`config.mk`:
```
export PLATFORM = ihp-sg13g2
export DESIGN_NAME = pipe_adder
export DESIGN_NICKNAME = d
export VERILOG_FILES = /design/src/rtl/pipe_adder.sv
export SDC_FILE = /design/constraint.sdc
export NUM_CORES = 1
export LEC_CHECK = 0
export BUFFER_PORTS_ARGS = -buffer_cell sg13g2_buf_2
export CAP_MARGIN = 20
export CORE_MARGIN = 20
export CORE_UTILIZATION = 58
export CTS_CLUSTER_SIZE = 5
export DETAILED_ROUTE_END_ITERATION = 10
export PLACE_DENSITY = 0.83
export SETUP_SLACK_MARGIN = 0.1
export SLEW_MARGIN = 15
export SYNTH_ARGS = -nofsm -noshare
export SYNTH_HDL_FRONTEND = slang
export SYNTH_SLANG_ARGS = --single-unit
```
`constraint.sdc`:
```
create_clock -name clk -period 1.8 [get_ports clk]
set_input_delay 0.45 -clock clk [delete_from_list [all_inputs] [get_ports clk]]
set_output_delay 0.45 -clock clk [all_outputs]
set_load 0.01 [all_outputs]
```
`src/rtl/pipe_adder.sv`:
```
// pipe_adder: segmented pipelined adder/subtractor, one SEG-bit segment per stage,
// valid/ready handshake with global stall and NZCV-style flags on the output register.
module pipe_adder #(
  parameter int WIDTH = 32,
  parameter int SEG = 8
) (
  input  logic             clk,
  input  logic             rst_n,
  input  logic             in_valid,
  output logic             in_ready,
  input  logic [WIDTH-1:0] a,
  input  logic [WIDTH-1:0] b,
  input  logic             cin,
  input  logic             sub,
  output logic             out_valid,
  input  logic             out_ready,
  output logic [WIDTH-1:0] sum,
  output logic             cout,
  output logic             ovf,
  output logic             zero,
  output logic             neg
);
  localparam int NSEG = WIDTH / SEG;
  logic [NSEG-1:0]  v;
  logic [NSEG-1:0]  c_r;
  logic [NSEG-1:0]  cn;
  logic [WIDTH-1:0] a_r [NSEG];
  logic [WIDTH-1:0] b_r [NSEG];
  logic [WIDTH-1:0] s_r [NSEG];
  logic [WIDTH-1:0] sn  [NSEG];
  logic             cy;
  logic             cm;
  logic             adv;
  assign adv = !out_valid || out_ready;
  assign in_ready = adv;
  // Stage k resolves bits [k*SEG +: SEG]; cm keeps the carry into the MSB for overflow.
  always_comb begin
    cy = 1'b0;
    cm = 1'b0;
    cn = '0;
    for (int k = 0; k < NSEG; k++) begin
      sn[k] = s_r[k];
      cy = c_r[k];
      for (int i = k * SEG; i < (k + 1) * SEG; i++) begin
        if (i == WIDTH - 1) cm = cy;
        sn[k][i] = (a_r[k][i] ^ b_r[k][i]) ^ cy;
        cy = (a_r[k][i] & b_r[k][i]) | ((a_r[k][i] ^ b_r[k][i]) & cy);
      end
      cn[k] = cy;
    end
  end
  always_ff @(posedge clk or negedge rst_n) begin
    if (!rst_n) begin
      v <= '0;
      c_r <= '0;
      for (int k = 0; k < NSEG; k++) begin
        a_r[k] <= '0;
        b_r[k] <= '0;
        s_r[k] <= '0;
      end
      out_valid <= 1'b0;
      sum <= '0;
      cout <= 1'b0;
      ovf <= 1'b0;
      zero <= 1'b0;
      neg <= 1'b0;
    end else if (adv) begin
      v[0] <= in_valid;
      a_r[0] <= a;
      b_r[0] <= sub ? ~b : b;
      c_r[0] <= sub | cin;
      s_r[0] <= '0;
      for (int k = 1; k < NSEG; k++) begin
        v[k] <= v[k-1];
        a_r[k] <= a_r[k-1];
        b_r[k] <= b_r[k-1];
        c_r[k] <= cn[k-1];
        s_r[k] <= sn[k-1];
      end
      out_valid <= v[NSEG-1];
      sum <= sn[NSEG-1];
      cout <= cn[NSEG-1];
      ovf <= cm ^ cn[NSEG-1];
      zero <= sn[NSEG-1] == '0;
      neg <= sn[NSEG-1][WIDTH-1];
    end
  end
endmodule

```
`ihp-sg13g2_excerpts/config.mk`:
```
# Excerpt of ihp-sg13g2/config.mk
# The design's config.mk overrides what is set with ?=.
export DONT_USE_CELLS += \
sg13g2_lgcp_1 \
sg13g2_sighold \
sg13g2_slgcp_1 \
sg13g2_dfrbp_2
export IO_PLACER_V ?= Metal2
export IO_PLACER_H ?= Metal3
export CORE_MARGIN ?= 17.5
export PLACE_DENSITY ?= 0.65
export MIN_ROUTING_LAYER    ?= Metal2
export MAX_ROUTING_LAYER    ?= Metal5
```
`ihp-sg13g2_excerpts/tech.lef`:
```
# Excerpt of ihp-sg13g2/lef/sg13g2_tech.lef
LAYER Metal2
  TYPE ROUTING ;
  DIRECTION VERTICAL ;
  PITCH 0.48 ;
  WIDTH 0.20 ;
END Metal2
LAYER Metal3
  TYPE ROUTING ;
  DIRECTION HORIZONTAL ;
  PITCH 0.42 ;
  WIDTH 0.20 ;
END Metal3
LAYER Metal4
  TYPE ROUTING ;
  DIRECTION VERTICAL ;
  PITCH 0.48 ;
  WIDTH 0.20 ;
END Metal4
LAYER Metal5
  TYPE ROUTING ;
  DIRECTION HORIZONTAL ;
  PITCH 0.42 ;
  WIDTH 0.20 ;
END Metal5
# Excerpt of ihp-sg13g2/lef/sg13g2_stdcell.lef
SITE CoreSite
  CLASS CORE ;
  SIZE 0.48 BY 3.78 ;
END CoreSite
```
`ihp-sg13g2_excerpts/setRC.tcl`:
```
# Excerpt of ihp-sg13g2/setRC.tcl
# kohm/um and pF/um, for estimates until the routed wires are extracted.
set_layer_rc -layer Metal2 -resistance 2.53519E-03 -capacitance 1.69121E-04
set_layer_rc -layer Metal3 -resistance 1.54329E-03 -capacitance 1.82832E-04
set_layer_rc -layer Metal4 -resistance 6.31424E-04 -capacitance 1.66454E-04
set_layer_rc -layer Metal5 -resistance 6.84051E-04 -capacitance 8.57431E-05
set_wire_rc -signal -resistance 2.07259E-03 -capacitance 1.73072E-04
set_wire_rc -clock -resistance 2.48603E-03 -capacitance 1.44812E-04
```
`ihp-sg13g2_excerpts/cells.lib`:
```
/* Excerpt of the cell library that the flow read, with its values unchanged. Cells: for some kinds
   of gate, the type with the most instances after synthesis of run 1. It also covers part of the
   worst setup path after layout of run 1. Delay tables are given for some arcs of that path, cut to
   the rows and columns near its slews and loads. Of an arc's conditions, only those that set its
   delay on the path are kept. Other cells, attributes and tables are omitted. */
/* ihp-sg13g2/lib/sg13g2_stdcell_typ_1p20V_25C.lib */
library (sg13g2_stdcell_typ_1p20V_25C) {
  delay_model : table_lookup;
  capacitive_load_unit (1,pf);
  leakage_power_unit : "1pW";
  time_unit : "1ns";
  voltage_unit : "1V";
  nom_temperature : 25;
  nom_voltage : 1.2;
  operating_conditions (sg13g2_stdcell_typ_1p20V_25C) {
    process : 1;
    temperature : 25;
    voltage : 1.2;
  }
  lu_table_template (TIMING_DELAY_7x7ds1) {
    variable_1 : input_net_transition;
    variable_2 : total_output_net_capacitance;
  }
  cell (sg13g2_a21o_1) {
    area : 12.7008;
    pin (X) {
      direction : "output";
      function : "((A1*A2)+B1)";
      timing () {
        related_pin : "B1";
        timing_sense : positive_unate;
        timing_type : combinational;
        when : "(A1 * !A2)";
        cell_fall (TIMING_DELAY_7x7ds1) {
          index_1 ("0.0186, 0.0966, 0.174");
          index_2 ("0.001, 0.0234, 0.039");
          values ( \
            "0.0901402, 0.154753, 0.190701", \
            "0.12255, 0.187535, 0.223801", \
            "0.146158, 0.212662, 0.249121" \
          );
        }
      }
    }
    pin (A1) {
      direction : "input";
      capacitance : 0.00271758;
    }
    pin (A2) {
      direction : "input";
      capacitance : 0.00280734;
    }
    pin (B1) {
      direction : "input";
      capacitance : 0.00263163;
    }
  }
  cell (sg13g2_a221oi_1) {
    area : 14.5152;
    pin (Y) {
      direction : "output";
      function : "!((A1*A2)+(B1*B2)+C1)";
      timing () {
        related_pin : "B1";
        timing_sense : negative_unate;
        timing_type : combinational;
        when : "(A1 * !A2 * B2 * !C1)";
        cell_rise (TIMING_DELAY_7x7ds1) {
          index_1 ("0.0186, 0.0966");
          index_2 ("0.001, 0.0234");
          values ( \
            "0.0954356, 0.296232", \
            "0.122105, 0.32595" \
          );
        }
      }
      timing () {
        related_pin : "B2";
        timing_sense : negative_unate;
        timing_type : combinational;
        when : "(A1 * !A2 * B1 * !C1)";
        cell_rise (TIMING_DELAY_7x7ds1) {
          index_1 ("0.0186, 0.0966, 0.174");
          index_2 ("0.001, 0.0234");
          values ( \
            "0.107336, 0.3069", \
            "0.136267, 0.33759", \
            "0.157489, 0.364341" \
          );
        }
      }
    }
    pin (A1) {
      direction : "input";
      capacitance : 0.00296655;
    }
    pin (A2) {
      direction : "input";
      capacitance : 0.00300247;
    }
    pin (B1) {
      direction : "input";
      capacitance : 0.00292453;
    }
    pin (B2) {
      direction : "input";
      capacitance : 0.00302059;
    }
    pin (C1) {
      direction : "input";
      capacitance : 0.0028559;
    }
  }
  cell (sg13g2_buf_2) {
    area : 9.072;
    pin (X) {
      direction : "output";
      function : "A";
      timing () {
        related_pin : "A";
        timing_sense : positive_unate;
        timing_type : combinational;
        cell_rise (TIMING_DELAY_7x7ds1) {
          index_1 ("0.0966, 0.174, 0.3294");
          index_2 ("0.001, 0.0468");
          values ( \
            "0.0935084, 0.164723", \
            "0.117733, 0.190429", \
            "0.152792, 0.229717" \
          );
        }
      }
    }
    pin (A) {
      direction : "input";
      capacitance : 0.00261926;
    }
  }
  cell (sg13g2_dfrbpq_1) {
    area : 48.9888;
    cell_leakage_power : 510.516;
    pin (Q) {
      direction : "output";
      function : "IQ";
    }
    pin (CLK) {
      direction : "input";
      capacitance : 0.00276968;
    }
    pin (D) {
      direction : "input";
      capacitance : 0.00141962;
    }
    pin (RESET_B) {
      direction : "input";
      capacitance : 0.00508666;
    }
    ff (IQ,IQN) {
      clear : "RESET_B'";
      clocked_on : "CLK";
      next_state : "D";
    }
  }
  cell (sg13g2_dfrbpq_2) {
    area : 50.8032;
    pin (Q) {
      direction : "output";
      function : "IQ";
      timing () {
        related_pin : "CLK";
        timing_sense : non_unate;
        timing_type : rising_edge;
        cell_rise (TIMING_DELAY_7x7ds1) {
          index_1 ("0.0186, 0.0966");
          index_2 ("0.001, 0.0468");
          values ( \
            "0.167479, 0.239245", \
            "0.205028, 0.276785" \
          );
        }
      }
    }
    pin (CLK) {
      direction : "input";
      capacitance : 0.00277906;
    }
    pin (D) {
      direction : "input";
      capacitance : 0.00142328;
    }
    pin (RESET_B) {
      direction : "input";
      capacitance : 0.00513072;
    }
    ff (IQ,IQN) {
      clear : "RESET_B'";
      clocked_on : "CLK";
      next_state : "D";
    }
  }
  cell (sg13g2_mux2_1) {
    area : 18.144;
    cell_leakage_power : 246.339;
    pin (X) {
      direction : "output";
      function : "(!S*A0)+(S*A1)";
      timing () {
        related_pin : "S";
        timing_sense : negative_unate;
        timing_type : combinational;
        when : "(A0 * !A1)";
        cell_fall (TIMING_DELAY_7x7ds1) {
          index_1 ("0.0966, 0.174");
          index_2 ("0.001, 0.0234");
          values ( \
            "0.171992, 0.237997", \
            "0.193266, 0.259153" \
          );
        }
      }
    }
    pin (A0) {
      direction : "input";
      capacitance : 0.00278055;
    }
    pin (A1) {
      direction : "input";
      capacitance : 0.00288461;
    }
    pin (S) {
      direction : "input";
      capacitance : 0.00505031;
    }
  }
  cell (sg13g2_o21ai_1) {
    area : 9.072;
    cell_leakage_power : 126.64;
    pin (Y) {
      direction : "output";
      function : "!((A1+A2)*B1)";
      timing () {
        related_pin : "A1";
        timing_sense : negative_unate;
        timing_type : combinational;
        cell_fall (TIMING_DELAY_7x7ds1) {
          index_1 ("0.174, 0.3294");
          index_2 ("0.001, 0.0234, 0.039");
          values ( \
            "0.089886, 0.206298, 0.274053", \
            "0.11147, 0.254549, 0.329951" \
          );
        }
      }
    }
    pin (A1) {
      direction : "input";
      capacitance : 0.00337155;
    }
    pin (A2) {
      direction : "input";
      capacitance : 0.0033406;
    }
    pin (B1) {
      direction : "input";
      capacitance : 0.00320963;
    }
  }
}
```
# --- Word-level counts from Yosys, hierarchy flattened ---
# Index checks and enable logic that the tools add are counted.
totals:
  elab_cells: 186
  inputBits: 70
  regBits: 349
  out_inout_bits: 38
op_classes:
  n_reduce_logical: 3
  n_mux: 1
  bitwise_logic: 163
op_table:
  columns: ["operator", "count"]
  rows:
  - ["1-bit XOR", 65]
  - ["1-bit bitwise AND", 64]
  - ["1-bit OR", 33]
  - ["32-bit logical NOT", 1]
  - ["32-bit two-way mux", 1]
  - ["32-bit inverter", 1]
  - ["1-bit logical NOT", 1]
  - ["1-bit logical OR", 1]

# --- Longest topological paths before layout ---
# Gate-level depths: netlist of run 1.
logic_depth:
  depth_word: 18
  mapped_depth: 11
  ltp_nobuf: 9

# --- Worst setup path after synthesis of run 1 ---
# Ideal clock, no wire load.
synth_path:
  kind: "register to register"
  startpoint: "register c_r[3]"
  endpoint: "register ovf"
  arrival_ps: 1397
  path_stages_with_launch: 10
  required_ps: 1681
  setup_slack_ps: 284
  setup_ps: 119
  n_path_buf: 0
  synth_period_minus_slack_ps: 1516
  cell_sequence: "dfrbpq_1 a21o_1 o21ai_1 a221oi_1 o21ai_1 a221oi_1 o21ai_1 a21oi_2 mux2_1 a21o_1"
synth_via:
  elab_chain_cells: 17
synth_rtl:
  columns: ["element", "line", "rtl"]
  rows:
  - ["start: declaration", "25", "logic [NSEG-1:0] c_r;"]
  - ["start signal: indexed assignment", "77", "c_r[k] <= cn[k-1];"]
  - ["1-bit bitwise AND (*)", "47", "cy = (a_r[k][i] & b_r[k][i]) | ((a_r[k][i] ^ b_r[k][i]) & cy);"]
  - ["1-bit OR (*)", "47", null]
  - ["1-bit bitwise AND (*)", "47", null]
  - ["1-bit OR (*)", "47", null]
  - ["1-bit bitwise AND (*)", "47", null]
  - ["1-bit OR (*)", "47", null]
  - ["1-bit bitwise AND (*)", "47", null]
  - ["1-bit OR (*)", "47", null]
  - ["1-bit bitwise AND (*)", "47", null]
  - ["1-bit OR (*)", "47", null]
  - ["1-bit bitwise AND (*)", "47", null]
  - ["1-bit OR (*)", "47", null]
  - ["1-bit bitwise AND (*)", "47", null]
  - ["1-bit OR (*)", "47", null]
  - ["1-bit bitwise AND", "47", null]
  - ["1-bit OR", "47", null]
  - ["1-bit XOR (*)", "83", "ovf <= cm ^ cn[NSEG-1];"]
  - ["end signal: assignment", "83", null]
  - ["end: declaration", "19", "output logic ovf,"]
# Every way passes the cells marked *; elsewhere a longest branch is shown, timed or not.
# A chain may end at the register's enable or synchronous reset.

# --- Worst setup path after layout of run 1 ---
# Same ends and word-level chain as after synthesis.

# --- The excerpt's cells in the synthesized netlist of run 1 ---
synth_cells_by_type:
  columns: ["cell", "count", "area_um2"]
  rows:
  - ["dfrbpq_1", 252, 12345.2]
  - ["mux2_1", 170, 3084.5]
  - ["o21ai_1", 95, 861.8]
  - ["a21o_1", 12, 152.4]
  - ["a221oi_1", 5, 72.6]
  - ["types not in the excerpt (23)", 355, 3443.6]
  - ["total", 889, 19960.1]

# --- Slew, load and delay along the final worst setup path of run 1 ---
# Loads are pin plus wire capacitance. Wire resistance can move a delay away from a plain table lookup.
layout_path_start:
  kind: "register to register"
  launch_clock_arrival_ns: 0.3162
layout_arcs:
  columns: ["cell", "pins", "edge_in_out", "wire_delay_in_ns", "input_slew_ns", "fanout", "output_load_pF", "cell_delay_ns"]
  rows:
  - ["dfrbpq_2", "CLK->Q", "rise->rise", 0.0000, 0.0227, 4, 0.0226, 0.2033]
  - ["a21o_1", "A2->X", "rise->rise", 0.0001, 0.0578, 1, 0.0081, 0.1238]
  - ["o21ai_1", "B1->Y", "rise->fall", 0.0002, 0.0467, 2, 0.0126, 0.0908]
  - ["a221oi_1", "B1->Y", "fall->rise", 0.0002, 0.0902, 1, 0.0032, 0.1396]
  - ["buf_2", "A->X", "rise->rise", 0.0000, 0.1116, 3, 0.0135, 0.1177]
  - ["o21ai_1", "A2->Y", "rise->fall", 0.0002, 0.0412, 2, 0.0075, 0.0744]
  - ["a221oi_1", "B2->Y", "fall->rise", 0.0001, 0.0639, 2, 0.0097, 0.2016]
  - ["o21ai_1", "A1->Y", "rise->fall", 0.0001, 0.1834, 1, 0.0066, 0.1204]
  - ["a21oi_2", "A1->Y", "fall->rise", 0.0000, 0.0734, 4, 0.0195, 0.1169]
  - ["mux2_1", "S->X", "rise->fall", 0.0002, 0.1046, 1, 0.0048, 0.1853]
  - ["a21o_1", "B1->X", "fall->fall", 0.0001, 0.0397, 1, 0.0036, 0.1064]
layout_capture:
  arrival_ns: 1.7977
  required_ns: 2.0041
  setup_slack_ns: 0.2064

==> results_dict.tcl, run 1 <==
set metrics [dict create \
    outcome "finished, final reports clean" \
    dp_hpwl_mm 23.9 \
    clk_pin_slew_ns 0.02 \
    relSlewSlack_pct 88.2 \
    synth-main-ff-cell "dfrbpq_1" \
    nNetsFinal 1204 \
    boundaryPins 108 \
    syn_nets 959 \
    leakage_nw 809 \
    vias_per_cell 6.28 \
    tightest_slew_ns 0.296 \
    yosys_warnings 1 \
    drv_fanout 0 \
    die_width_microns 226 \
    cp_num_buf_inv 1 \
    grt_use_metal2_pct 21.9 \
    drtPass1Iterations 5 \
    start_util_pct 59.4 \
    via_count 7151 \
    cap_violations 0 \
    cts_root_buf "buf_8" \
    hold_path_class "flop to flop" \
    startpoint_type "flop" \
    timing.critical_path.mode_cell "o21ai_1" \
    grt_overflow 0 \
    cts_sinks 252 \
    synth_cell_types 28 \
    cp.required_ns 2.00 \
    crit_chain "a21o_1 > o21ai_1 > a221oi_1 > buf_2 > o21ai_1 > a221oi_1 > o21ai_1 > a21oi_2 > mux2_1 > a21o_1" \
    rows 48 \
    cts_buffer_depth 3 \
    worstSetupPathType "flop to flop" \
    placed_area_sq_um 21500 \
    finish.utilization_pct 72.4 \
    cts_buffers 60 \
    cp_data_arrival_time_ns 1.80 \
    clock_skew_ns 0.00912 \
    area_delta_synth_final_pct 21.9 \
    ys_seq_area_share_pct 61.8 \
    setup_tns_ns 0 \
    die_h_microns 226 \
    cts_tree "done" \
    use_metal4_pct 0.0258 \
    grt_first_pass_wirelength_mm 51.3 \
    drcViolationCount 0 \
    grtUsageTotal_pct 8.52 \
    hold_viol_final 0 \
    h-tree-depth 3 \
    rsz0062_at_grt "false" \
    syn_avg_cell_area_sq_um 22.5 \
    cts-hold-fix-buffers 0 \
    maxSlewViolCount 0 \
    mostFrequentLayoutCells "250 x dfrbpq_1, 170 x mux2_1, 126 x buf_2" \
    crit_slowest_cell "dfrbpq_2" \
    grtUsagemetal3_pct 13.1 \
    grt_start_max_net_pins 9 \
    port_buffers 107 \
    core-area_sq_um 33600 \
    final_common_cell "dfrbpq_1" \
    drtIter0Drc 328 \
    design_area_sq_um 24300 \
    synthesis.area_sq_um 20000 \
    synthCells 889 \
    gp_congestion 0.511 \
    critPathMaxStageDelay_ns 0.20 \
    top_usage_layer "Metal2" \
    fmax_mhz 627 \
    cp-end-kind "flop" \
    dieArea_sq_um 50900 \
    nWellTaps 0 \
    p_per_area_nw_per_um2 993 \
    insertion_delay_ns 0.32 \
    ant_nets 0 \
    timing.final.crit_share_pct 88.5 \
    diodes 0 \
    period_minus_slack_ns 1.59 \
    setup_violations 0 \
    grt_pass1_vias 7421 \
    ys_ff_latch 252 \
    cp_top_family "compound AO/OA/AOI/OAI gates" \
    antenna_found_initial 0 \
    wire_per_inst_microns 28.8 \
    crit_fanout 4 \
    ir_drop_mv 16.9 \
    routed_wl_mm 32.8 \
    drive_above_1_share_pct 17.7 \
]
-- repair_timing --
| item | in CTS | in global routing |
|---|---|---|
| resized for setup | 0 | 3 |
| endpoints found under the setup margin | 1 | 7 |
| setup buffers | 2 | 7 |
| pin swaps | 1 | 7 |
| hold endpoints to repair | 0 | 0 |
-- power breakdown --
group          internal [mW]  switching, mW  total, mW
clock network           4.88           1.94       6.82
logic                   2.80           2.36       5.15
registers               11.0           1.20       12.2
-- flip-flops by register name (all words and copies together), names as in the netlist --
name,cells
cout,1
out_valid,1
v,4
a_r,80
zero,1
b_r,80
s_r,48
ovf,1
c_r,4
sum,32
-- per-stage QoR --
| stage | cells | hold WS (ns) | worst slack [ns] | total power, mW |
|---|---|---|---|---|
| final | 1138 | 0.279 | 0.206 | 24.2 |
| after global routing | 1138 | 0.276 | 0.0996 | 25.2 |
| after CTS | 1131 | 0.275 | 0.114 | 24.2 |
| after detailed placement | 1063 | 0.275 | 0.123 | 17.2 |
| after global placement | 1063 | 0.270 | 0.182 | 17.0 |
| after floorplan | 889 | 0.262 | 0.284 | 15.6 |
-- synth_stat cells (all sizes together) (3+ instances only) --
cell | number | area [sq um]
nor3 | 7 | 63.5
a221oi | 5 | 72.6
nor4 | 6 | 65.3
xnor2 | 75 | 1090
buf | 53 | 385
nand4 | 4 | 43.5
a21oi | 30 | 283
or2 | 5 | 47.2
dfrbpq | 252 | 12300
nand3 | 8 | 72.6
mux2 | 170 | 3080
a22oi | 4 | 43.4
nor2b | 4 | 39.9
nand2 | 80 | 581
inv | 18 | 98.0
nor2 | 27 | 196
nand2b | 3 | 27.2
o21ai | 95 | 862
and2 | 6 | 54.4
a21o | 12 | 152
xor2 | 19 | 276
-- path summary, 6_finish.rpt --
path	from	endpoint	slack (ns)	cells after the start
setup reg to reg	c_r[3]	ovf	0.21	10
setup / recovery	c_r[3]	ovf	0.21	10
hold / removal	b_r[106]	b_r[74]	0.28	2
max in group asynchronous	rst_n	a_r[109]	0.80	4
min in group asynchronous	rst_n	a_r[122]	0.49	2
hold reg to reg	b_r[106]	b_r[74]	0.28	2
-- layer usage --
layer,routed length (microns),up-vias
Metal5,6,-
Metal4,780,2
Metal3,14300,130
Metal2,17800,3247
Metal1,-,3772
-- tightest hold or removal path: cells and delay by family, from the launching register on --
kind             cells  cell delay (ns)
flip-flops           1             0.17
AND/OR/NAND/NOR      1             0.03
AO/OA/AOI/OAI        1             0.04
-- cell type report --
cell class,instances,area [sq um]
Sequential cell,252,12300
Multi-Input combinational cell,566,7140
Inverter,18,98.0
Timing Repair Buffer,236,1970
Fill cell,1307,9280
Clock buffer,66,2780
-- kinds of logic (layout without fill, tap and decap cells) --
logic type             count (synthesis)  count (layout)  synth area share (%)
XOR/XNOR                              94              94                  6.84
flip-flops                           252             252                  61.8
multiplexers                         170             170                  15.5
AND/OR/NAND/NOR                      156             156                  6.36
buffers and inverters                 71             320                  2.42
AO/OA/AOI/OAI                        146             146                  7.08
No activity file was read; power rests on OpenSTA's default activity.
==> run 2, diff against run 1 <==
Settings changed: CORE_UTILIZATION 58 to 35, PLACE_DENSITY 0.83 to 0.55.
Clock period 1.8 ns to 1.77 ns, I/O delays scaled along.
==> results_dict.tcl, run 2 (same netlist as run 1, synthesis figures left out) <==
set metrics [dict create \
    ff2ff_path_depth 10 \
    ant_nets 0 \
    clk_pin_slew_ns 0.02 \
    start_util_pct 35.7 \
    cts_buffer_depth 3 \
    largestRegisters "a_r: 80 flops, b_r: 80 flops, s_r: 48 flops" \
    final_common_cell "dfrbpq_1" \
    die_h_microns 279 \
    cts_buffers 60 \
    grt_pass1_vias 7508 \
    outcome "finished, final reports clean" \
    setup_violations 0 \
    diodes 0 \
    min_from "b_r[117]" \
    timing.final.crit_share_pct 89.7 \
    cts_sinks 252 \
    cp.required_ns 1.98 \
    leakage_nw 2160 \
    boundaryPins 108 \
    grt_first_pass_wirelength_mm 51.4 \
    r2r-end "ovf" \
    design_area_sq_um 24500 \
    placed_area_sq_um 21600 \
    cts_tree "done" \
    drive_above_1_share_pct 18.1 \
    insertion_delay_ns 0.32 \
    cts_root_buf "buf_8" \
    antenna_found_initial 0 \
    startpoint_type "flop" \
    mostFrequentLayoutCells "249 x dfrbpq_1, 170 x mux2_1, 127 x buf_2" \
    h-tree-depth 3 \
    tightest_slew_ns 0.282 \
    critPathMaxStageDelay_ns 0.21 \
    cap_violations 0 \
    n_fill_cell 3209 \
    area_delta_synth_final_pct 22.6 \
    ir_drop_mv 8.41 \
    dr_wl_metal4_microns 200 \
    wl_metal2_mm 17.5 \
    rsz0062_at_grt "true" \
    cp_data_arrival_time_ns 1.80 \
    min_path_cells 2 \
    core-area_sq_um 55900 \
    nNetsFinal 1215 \
    routed_wl_mm 33.2 \
    vias_per_cell 5.96 \
    die_width_microns 279 \
    hold_path_class "flop to flop" \
    clock_skew_ns 0.00548 \
    crit_chain "a21o_1 > o21ai_1 > a221oi_1 > buf_2 > o21ai_1 > a221oi_1 > o21ai_1 > a21oi_2 > mux2_1 > a21o_1" \
    maxSlewViolCount 0 \
    crit_fanout 4 \
    fmax_mhz 630 \
    drtIter0Drc 185 \
    worstReg2RegStart "b_r[24]" \
    gp_congestion 0.485 \
    final_cells 1149 \
    drv_fanout 0 \
    timing.critical_path.mode_cell "o21ai_1" \
    period_minus_slack_ns 1.59 \
    via_count 6847 \
    hold_viol_final 0 \
    p_per_area_nw_per_um2 1000 \
    grt_overflow 0 \
    finish.utilization_pct 43.8 \
    crit_slowest_cell "a221oi_1" \
    dp_hpwl_mm 25.2 \
    port_buffers 107 \
    drtPass1Iterations 4 \
    hold-path-endpoint "b_r[117]" \
    wl_metal3_mm 15.5 \
    dieArea_sq_um 77700 \
    cp-end-kind "flop" \
    nWellTaps 0 \
    cts-hold-fix-buffers 0 \
    drcViolationCount 0 \
    rrSetupSlack_ns 0.18 \
    dp_cells 1076 \
    worstSetupPathType "flop to flop" \
    wire_per_inst_microns 28.9 \
    grtUsageTotal_pct 5.66 \
    grt_start_max_net_pins 9 \
    rows 62 \
    relSlewSlack_pct 88.8 \
]
[run 2: cell types whose count changed in the layout (fill, tap and decap cells not counted), sizes merged]
cell  previous run  this run
buf            302       313
[run 2: final cells by class]
cell class | instances | area, sq um | share of cell area (%)
multi-input cells | 566 | 7160 | 29.2
flip-flops and latches | 252 | 12400 | 50.5
clock buffers | 66 | 2780 | 11.3
repair buffers | 247 | 2090 | 8.53
inverters | 18 | 98.0 | 0.400
[run 2: power by group]
group	switching, mW	internal, mW
sequential	1.16	11.2
clock	2.00	4.96
combinational	2.31	2.87
[run 2: critical path, delay by kind of cell (launching register included)]
| family | cells | cell delay [ns] |
|---|---|---|
| buffers and inverters | 1 | 0.13 |
| DFF | 1 | 0.19 |
| muxes | 1 | 0.19 |
| AOI/OAI and AO/OA | 8 | 0.98 |
[run 2: repair_timing]
action / CTS / global route
setup buffers: 1 / 6
endpoints found under the setup margin: 1 / 9
pin swaps: 1 / 8
gates resized for setup: 0 / 7
[run 2: metrics by stage]
step                hold slack, ns  TNS [ns]  total power, mW  setup WS (ns)
global placement             0.272         0             17.6         0.0169
global route                 0.255         0             25.7         0.0910
detailed placement           0.275  -0.00112             17.6      -0.000667
finish                       0.278         0             24.5          0.181
floorplan                    0.262         0             15.9          0.254
CTS                          0.270         0             24.7          0.138
[run 2: worst max-delay path by stage]
| stage | startpoint | endpoint | slack [ns] | depth (start not counted) |
|---|---|---|---|---|
| finish | b_r[24] | ovf | 0.18 | 10 |
| global route | b_r[24] | ovf | 0.09 | 10 |
| CTS | c_r[0] | s_r[71] | 0.14 | 9 |
| detailed placement | out_ready | b_r[81] | -0.0007 | 7 |
| global placement | out_ready | b_r[82] | 0.02 | 7 |
| floorplan | c_r[3] | ovf | 0.25 | 9 |
[run 2: routing by layer]
| metal | share of wire, % | vias up | global-route usage (%) |
|---|---|---|---|
| Metal1 | - | 3793 | - |
| Metal2 | 53 | 3028 | 13.4 |
| Metal3 | 47 | 26 | 9.63 |
| Metal4 | 0.60 | 0 | 0 |
| Metal5 | 0 | - | 0 |
==> run 3, diff against run 2 <==
Settings changed: CELL_PAD_IN_SITES_DETAIL_PLACEMENT set to 1, CELL_PAD_IN_SITES_GLOBAL_PLACEMENT set to 1, PLACE_DENSITY 0.55 to 0.63, REMOVE_ABC_BUFFERS set to 1, TNS_END_PERCENT set to 10.
==> results_dict.tcl, run 3 (same netlist as run 1, synthesis figures left out) <==
set metrics [dict create \
    ant_nets 0 \
    nNetsFinal 1212 \
    worstSetupPathType "flop to flop" \
    p_comb_share_pct 21.1 \
    dp_hpwl_mm 25.6 \
    tightest_slew_ns 0.268 \
    hold_viol_final 0 \
    die_width_microns 279 \
    nWellTaps 0 \
    clock_skew_ns 0.00532 \
    cap_violations 0 \
    power.share.clock_pct 28.4 \
    finish.utilization_pct 43.9 \
    grt_overflow 0 \
    final_common_cell "dfrbpq_1" \
    p_switching_mw 5.43 \
    cts_root_buf "buf_8" \
    ir_drop_mv 12.4 \
    boundaryPins 108 \
    drtIter0Drc 220 \
    cts_sinks 252 \
    power.share.sequential_pct 50.5 \
    setup_tns_ns 0 \
    cts_tree "done" \
    dp_slack_ns -0.00964 \
    rrSetupSlack_ns 0.18 \
    p_per_area_nw_per_um2 997 \
    crit_fanout 4 \
    ff2ff_path_depth 10 \
    total_power_mw 24.5 \
    grt_pass1_vias 7977 \
    area_delta_synth_final_pct 22.9 \
    cts_buffers 60 \
    drv_fanout 0 \
    cp.required_ns 1.98 \
    clk_pin_slew_ns 0.02 \
    grt_first_pass_wirelength_mm 53.6 \
    routed.top_layer "Metal4" \
    leakage_nw 2070 \
    vias_per_cell 6.00 \
    wire_per_inst_microns 29.6 \
    h-tree-depth 3 \
    worstReg2RegStart "b_r[24]" \
    relSlewSlack_pct 89.3 \
    via_count 6876 \
    r2r-end "ovf" \
    hold-path-endpoint "sum[29]" \
    largestRegisters "a_r: 80 flops, b_r: 80 flops, s_r: 48 flops" \
    port_buffers 107 \
    min_from "sum[29]" \
    dieArea_sq_um 77700 \
    dr_wl_metal4_microns 28 \
    rows 62 \
    drtPass1Iterations 4 \
    grtUsageTotal_pct 5.82 \
    diodes 0 \
    insertion_delay_ns 0.32 \
    startpoint_type "flop" \
    timing.final.crit_share_pct 89.8 \
    gp_congestion 0.497 \
    drcViolationCount 0 \
    hold_path_class "flop to flop" \
    core-area_sq_um 55900 \
    outcome "finished, final reports clean" \
    dp_cells 1077 \
    internal_power_mw 19.0 \
    antenna_found_initial 0 \
    mostFrequentLayoutCells "252 x dfrbpq_1, 170 x mux2_1, 143 x buf_2" \
    routed_wl_mm 34.0 \
    drive_above_1_share_pct 19.8 \
    setup_violations 0 \
    cp-end-kind "flop" \
    fin_ws_ns 0.181 \
    cp_data_arrival_time_ns 1.79 \
    period_minus_slack_ns 1.59 \
    min_path_cells 2 \
    switching_share_pct 22.2 \
    start_util_pct 35.7 \
    wl_metal2_mm 18.5 \
    maxSlewViolCount 0 \
    fmax_mhz 629 \
    rsz0062_at_grt "true" \
    die_h_microns 279 \
    wl_metal3_mm 15.4 \
    final_cells 1146 \
    grt_start_max_net_pins 9 \
    cts_buffer_depth 3 \
]
-- run 3: cell types whose count changed in the layout (fill, tap and decap cells not counted) --
cell      delta
dfrbpq_1     +3
nor3_2       -1
buf_2       +16
buf_1       -27
nor3_1       +1
a21oi_1      +1
buf_8        +2
a21oi_2      -1
dfrbpq_2     -3
buf_4        +6
-- run 3: metrics by stage --
stage	hold slack [ns]	area, sq um
2_1_floorplan	0.262	19600
3_3_place_gp	0.271	21700
3_5_place_dp	0.277	21700
4_1_cts	0.277	24500
5_1_grt	0.261	24500
6_report	0.277	24500
-- run 3: repair_timing --
action                                  4_1_cts  5_1_grt
resized for setup                             0        2
hold buffers                                  0        0
setup buffers                                 0        3
endpoints found under the setup margin        0        7
-- run 3: worst max-delay path by stage --
stage / startpoint / endpoint
3_3_place_gp: b_r[24] / ovf
4_1_cts: b_r[24] / ovf
6_report: b_r[24] / ovf
3_5_place_dp: out_ready / b_r[98]
5_1_grt: b_r[96] / s_r[71]
2_1_floorplan: out_ready / ovf
-- run 3: critical path: stages, from the launching register on --
cell and delay (ns):
dfrbpq_1 0.21, a21o_1 0.12, o21ai_1 0.08, a221oi_1 0.15, buf_2 0.12, o21ai_1 0.08, a221oi_1 0.18, o21ai_1 0.11
a21oi_2 0.13, mux2_1 0.18, a21o_1 0.10
-- run 3: cell type report --
class	count	area [sq um]
Timing Repair Buffer	244	2170
Clock buffer	66	2780
Sequential cell	252	12300
Fill cell	3485	31400
Multi-Input combinational cell	566	7140
Inverter	18	98.0
-- run 3: power groups by stage --
stage	registers, mW	clock network (mW)	logic (mW)
after floorplan	12.0	0	4.56
after global placement	12.4	0	5.10
after detailed placement	12.5	0	5.21
after CTS	12.4	7.03	5.25
after global routing	12.6	7.26	5.79
final	12.4	6.94	5.16
-- run 3: layer usage --
metal,track usage [%],up-vias
Metal3,9.65,11
Metal2,14.0,3074
Metal1,-,3791
Metal4,0,0
Metal5,0,-
